==> src/rtl/exe_mem_pipe_reg.sv <==
// EXE->MEM pipeline register: DEPTH stages carrying the control bundle,
// ALU result, Rm value and destination index, with per-stage valid bits,
// freeze/flush handling and a saturating stall-cycle counter.
module exe_mem_pipe_reg #(
   parameter int DATA_W = 32,
   parameter int CTRL_W = 5,
   parameter int DEST_W = 4,
   parameter int DEPTH  = 1,
   parameter int CNT_W  = 16
) (
   input  logic              clk,
   input  logic              rst,
   input  logic              freeze,
   input  logic              flush,
   input  logic              valid_in,
   input  logic [CTRL_W-1:0] ctrl_in,
   input  logic [DATA_W-1:0] alu_res_in,
   input  logic [DATA_W-1:0] val_rm_in,
   input  logic [DEST_W-1:0] dest_in,
   output logic              valid_out,
   output logic [CTRL_W-1:0] ctrl_out,
   output logic [DATA_W-1:0] alu_res_out,
   output logic [DATA_W-1:0] val_rm_out,
   output logic [DEST_W-1:0] dest_out,
   output logic [CNT_W-1:0]  stall_cnt,
   input  logic              clr_stall_cnt
);

   generate
      if (DEPTH < 1 || DEPTH > 4) begin : g_bad_depth
         $error("exe_mem_pipe_reg: DEPTH must be in 1..4");
      end
   endgenerate

   // Source chain: index 0 is the module input, index k+1 is stage k.
   logic [DEPTH:0]    valid_src;
   logic [CTRL_W-1:0] ctrl_src  [DEPTH+1];
   logic [DATA_W-1:0] alu_src   [DEPTH+1];
   logic [DATA_W-1:0] rm_src    [DEPTH+1];
   logic [DEST_W-1:0] dest_src  [DEPTH+1];

   assign valid_src[0] = valid_in;
   assign ctrl_src[0]  = ctrl_in;
   assign alu_src[0]   = alu_res_in;
   assign rm_src[0]    = val_rm_in;
   assign dest_src[0]  = dest_in;

   genvar gi;
   generate
      for (gi = 0; gi < DEPTH; gi++) begin : g_stage
         logic              valid_q, valid_d;
         logic [CTRL_W-1:0] ctrl_q,  ctrl_d;
         logic [DATA_W-1:0] alu_q,   alu_d;
         logic [DATA_W-1:0] rm_q,    rm_d;
         logic [DEST_W-1:0] dest_q,  dest_d;

         // Next state: flush kills the entry, freeze holds, otherwise shift in.
         always_comb begin
            valid_d = valid_q;
            ctrl_d  = ctrl_q;
            alu_d   = alu_q;
            rm_d    = rm_q;
            dest_d  = dest_q;
            if (flush) begin
               valid_d = 1'b0;
               ctrl_d  = '0;
            end else if (!freeze) begin
               valid_d = valid_src[gi];
               // Bubbles never carry live control bits into the stage.
               ctrl_d  = ctrl_src[gi] & {CTRL_W{valid_src[gi]}};
               alu_d   = alu_src[gi];
               rm_d    = rm_src[gi];
               dest_d  = dest_src[gi];
            end
         end

         // Stage flops with asynchronous clear.
         always_ff @(posedge clk or negedge rst) begin
            if (!rst) begin
               valid_q <= 1'b0;
               ctrl_q  <= '0;
               alu_q   <= '0;
               rm_q    <= '0;
               dest_q  <= '0;
            end else begin
               valid_q <= valid_d;
               ctrl_q  <= ctrl_d;
               alu_q   <= alu_d;
               rm_q    <= rm_d;
               dest_q  <= dest_d;
            end
         end

         assign valid_src[gi+1] = valid_q;
         assign ctrl_src[gi+1]  = ctrl_q;
         assign alu_src[gi+1]   = alu_q;
         assign rm_src[gi+1]    = rm_q;
         assign dest_src[gi+1]  = dest_q;
      end
   endgenerate

   // Outputs straight from the last stage; ctrl is masked by its own valid.
   assign valid_out   = valid_src[DEPTH];
   assign ctrl_out    = ctrl_src[DEPTH] & {CTRL_W{valid_src[DEPTH]}};
   assign alu_res_out = alu_src[DEPTH];
   assign val_rm_out  = rm_src[DEPTH];
   assign dest_out    = dest_src[DEPTH];

   localparam logic [CNT_W-1:0] CNT_MAX = '1;

   logic [CNT_W-1:0] cnt_q, cnt_d;

   // Stall counter: clear wins, then count frozen (non-flushed) edges, saturating.
   always_comb begin
      cnt_d = cnt_q;
      if (clr_stall_cnt) begin
         cnt_d = '0;
      end else if (freeze && !flush && (cnt_q != CNT_MAX)) begin
         cnt_d = cnt_q + CNT_W'(1);
      end
   end

   // Counter flop with asynchronous clear.
   always_ff @(posedge clk or negedge rst) begin
      if (!rst) begin
         cnt_q <= '0;
      end else begin
         cnt_q <= cnt_d;
      end
   end

   assign stall_cnt = cnt_q;

endmodule

==> config.mk <==
export PLATFORM = ihp-sg13g2
export DESIGN_NAME = exe_mem_pipe_reg
export DESIGN_NICKNAME = d
export VERILOG_FILES = /design/src/rtl/exe_mem_pipe_reg.sv
export SDC_FILE = /design/constraint.sdc
export NUM_CORES = 1
export LEC_CHECK = 0
export ABC_AREA = 1
export BUFFER_PORTS_ARGS = -buffer_cell sg13g2_buf_1
export CORE_MARGIN = 20
export CORE_UTILIZATION = 44
export CTS_CLUSTER_SIZE = 8
export DETAILED_ROUTE_END_ITERATION = 16
export GPL_TIMING_DRIVEN = 0
export PLACE_DENSITY = 0.77
export SLEW_MARGIN = 5
export SYNTH_ARGS = -nofsm -noshare
export SYNTH_HDL_FRONTEND = slang
export SYNTH_SLANG_ARGS = --single-unit
export TNS_END_PERCENT = 100
==> constraint.sdc <==
create_clock -name clk -period 1.65 [get_ports clk]
set_clock_uncertainty 0.15 [all_clocks]
set_input_delay 0.33 -clock clk [delete_from_list [all_inputs] [get_ports clk]]
set_output_delay 0.33 -clock clk [all_outputs]
set_load 0.05 [all_outputs]
==> impl_results.md <==
* Outcome: finished with violations
* Failing checks: fanout limit, setup timing
* Final setup vio count at 15
* Pleak at 433 nW
* First-pass GRT wire length at 23800 microns
* Tot GR Track Use at 0.0801
* Worst-skew pair later-pin latency at 0.33 ns
* ANT cells at 0
* Critical Path RT at 1.71 ns
* Core Rows at 32
* FF+latch count, synth at 90
* Reg power frac at 0.603
* Core Area at 15000 sq um
* I/O pins at 169
* Routed length per instance at 29.4 microns
* Critical Path AT at 1.85 ns
* Antenna Nets Post-Route at 0
* Hold path startpoint: ctrl_in[2]
* Clk sinks at 90
* TNS Setup at -1.56 ns
* Final hold vios at 0
* Overflow after GRT at 0
* First drt pass iteration count at 4
* R2r startpoint: stall_cnt[3]
* Switching power at 0.00124 W
* Crit path time final at 1.79 ns
* Vias per std cell at 5.58
* DP HPWL at 12700 microns
* Crit path buf inv count at 4
* CP startpoint kind: register
* RePlAce Congestion at 0.575
* Sw Share at 0.227
* Die ar. at 27100 sq um
* Clock buffer depth at 2
* Hold path depth at 3
* Syn avg cell area at 22.1 sq um
* Vias in the first global route at 3259
* Tap cells at 0
* Chip Height at 165 microns
* Rel. slew slack at 0.892
* WHS Endpoint: g_stage[0].ctrl_q[2]
* CP top delay family: simple AND/OR/NAND/NOR gates
* Post-synthesis cell type count at 17
* VDD IR max at 0.00610 V
* Crit path cell chain: inv_1 -> nor3_2 -> nand4_1 -> nor3_2 -> nand4_1 -> buf_2 -> nor3_2 -> nand3_1 -> nand2_2 -> nand2_2 -> buf_8 -> buf_16 -> nand2_1 -> nand2_1
* H-tree levels at 4
* HP Class: primary input to register
* Area Overhead vs Synth at 33.2%
* CP max-delay cell: dfrbpq_2
* Share of cells above drive strength 1 at 0.0911
* Final nets at 635
* Clock Tree Root: buf_4
* Initial Utilization at 0.454
* Largest net degree at the start of global routing at 17
* Pre-CTS setup slack at -0.647 ns
* Clock power frac at 0.235
* Synthesized Nets at 388
* Critical path type: register to register
* DR iter-0 viols at 133
* Synth warn at 1
* Overall power at 0.00547 W
* Int Pwr at 0.00423 W
* Slew Viols, Final at 0
* Critical Path Most Common Cell: nor3_2
* CTS buffer count at 17
* Max-fanout violation count at 1
* Die width at 165 microns
* Clock transition at path regs at 0.04 ns
* Power Dens Cells at 602 nW/um^2
* Combinational share of power at 0.162
* Cells after Synth at 309
* Register-to-Register Path Depth at 14
* Cts hold-fix bufs at 0
* Max incr delay on CP at 0.20 ns
* Max-Cap Viols at 0
* Setup slack, reg-to-reg at -0.14 ns
* Crit. End Element: register
* Fill count at 756
* Initial antenna violation count at 0
* Reg-to-reg endpoint: stall_cnt[8]
* Crit share post-route at 1.08
* Worst Slack Setup Final at -0.136 ns
* Worst-Margin Slew at 0.272 ns
* Post-route cell area at 9080 sq um
* # port buffers at 167
* FMAX at 560 MHz
* Unrepaired setup endpoints after global routing: yes
* CP startpoint: stall_cnt[3]
* Placed standard-cell area at 8230 sq um
* Crit Path Max Fanout at 8
* Register area share after synthesis at 0.646
* CTS tree: done
* Final wirelength at 16500 microns
* Syn Std Cell Area at 6820 sq um
* DRC at 0
* Vias at 3127
[cell families after synthesis]
logic type,count (synthesis),synth area share
AND/OR/NAND/NOR,106,0.129
buffers and inverters,39,0.0359
flip-flops,90,0.646
multiplexers,68,0.181
AO/OA/AOI/OAI,6,0.00798
[metal layers]
metal / GRT usage / vias up / part of all wire / routed length (microns)
Metal1: - / 1606 / - / -
Metal2: 0.211 / 1420 / 0.55 / 9050
Metal3: 0.120 / 101 / 0.42 / 6890
Metal4: 0.000680 / 0 / 0.032 / 533
Metal5: 0 / - / 0 / 0
[area by class of cell]
cell class | count | area [sq um] | share of cell area
timing repair buffer | 228 | 1740 | 0.191
sequential | 90 | 4420 | 0.486
clock inverter | 6 | 32.7 | 0.00359
clock buffer | 17 | 392 | 0.0431
multi-input combinational | 180 | 2230 | 0.246
inverter | 26 | 147 | 0.0162
buffer | 13 | 127 | 0.0140
[tightest hold or removal path: cells and delay by family]
family | cells | cell delay [ns]
AO/OA/AOI/OAI | 1 | 0.05
buffers and inverters | 2 | 0.08
[through the flow]
step,std cells,util,hold slack [ns]
after floorplan,309,-,0.118
after global placement,476,0.535,0.128
after detailed placement,502,0.547,0.133
after CTS,547,0.595,0.0107
after global routing,560,0.604,0.0101
final,560,0.604,0.0252
[cell usage after synthesis (all sizes together)]
cell type	count	share of area
a21oi	1	0.0013
buf	13	0.015
dfrbpq	90	0.65
inv	26	0.021
mux2	68	0.18
nand2	49	0.054
nand3	16	0.021
nand4	3	0.0048
nor2	19	0.020
nor2b	1	0.0013
nor3	17	0.026
nor4	1	0.0016
o21ai	5	0.0067
[power groups by stage]
stage / combinational (W) / sequential (W) / clock (W)
after floorplan: 0.000188 / 0.00373 / 0
after global placement: 0.000844 / 0.00334 / 0
after detailed placement: 0.000874 / 0.00333 / 0
after CTS: 0.000894 / 0.00330 / 0.00131
after global routing: 0.000936 / 0.00332 / 0.00138
final: 0.000885 / 0.00330 / 0.00129
[worst max-delay path by stage]
stage                                to  slack (ns)  cells after the start
after floorplan           stall_cnt[10]       -0.18                     12
after global placement    val_rm_out[3]       -1.12                      1
after detailed placement  stall_cnt[11]       -0.65                     13
after CTS                 stall_cnt[11]       -0.16                     14
after global routing       stall_cnt[6]       -0.26                     20
final                      stall_cnt[8]       -0.14                     14
[timing repair]
item / in CTS / in global routing
setup buffers: 26 / 19
resized for setup: 21 / 9
pin swaps: 9 / 10
gates cloned: 0 / 0
endpoints found under the setup margin: 16 / 16
[sequential cells by signal, indices dropped and copies added (netlist names)]
signal	cells
alu_res_out	32
dest_out	4
g_stage.ctrl_q	5
stall_cnt	16
val_rm_out	32
valid_out	1
[cell usage in the layout, fill, tap and decap left out, types with 5 or more instances in the layout]
cell type and count:
inv_1 31, nor3_1 13, nor2_1 19, mux2_1 68, buf_1 233, nand2_1 33
nand2_2 16, buf_8 18, nand3_1 16, dfrbpq_1 86, o21ai_1 5
Note: power is estimated with default switching activity, not from simulation.
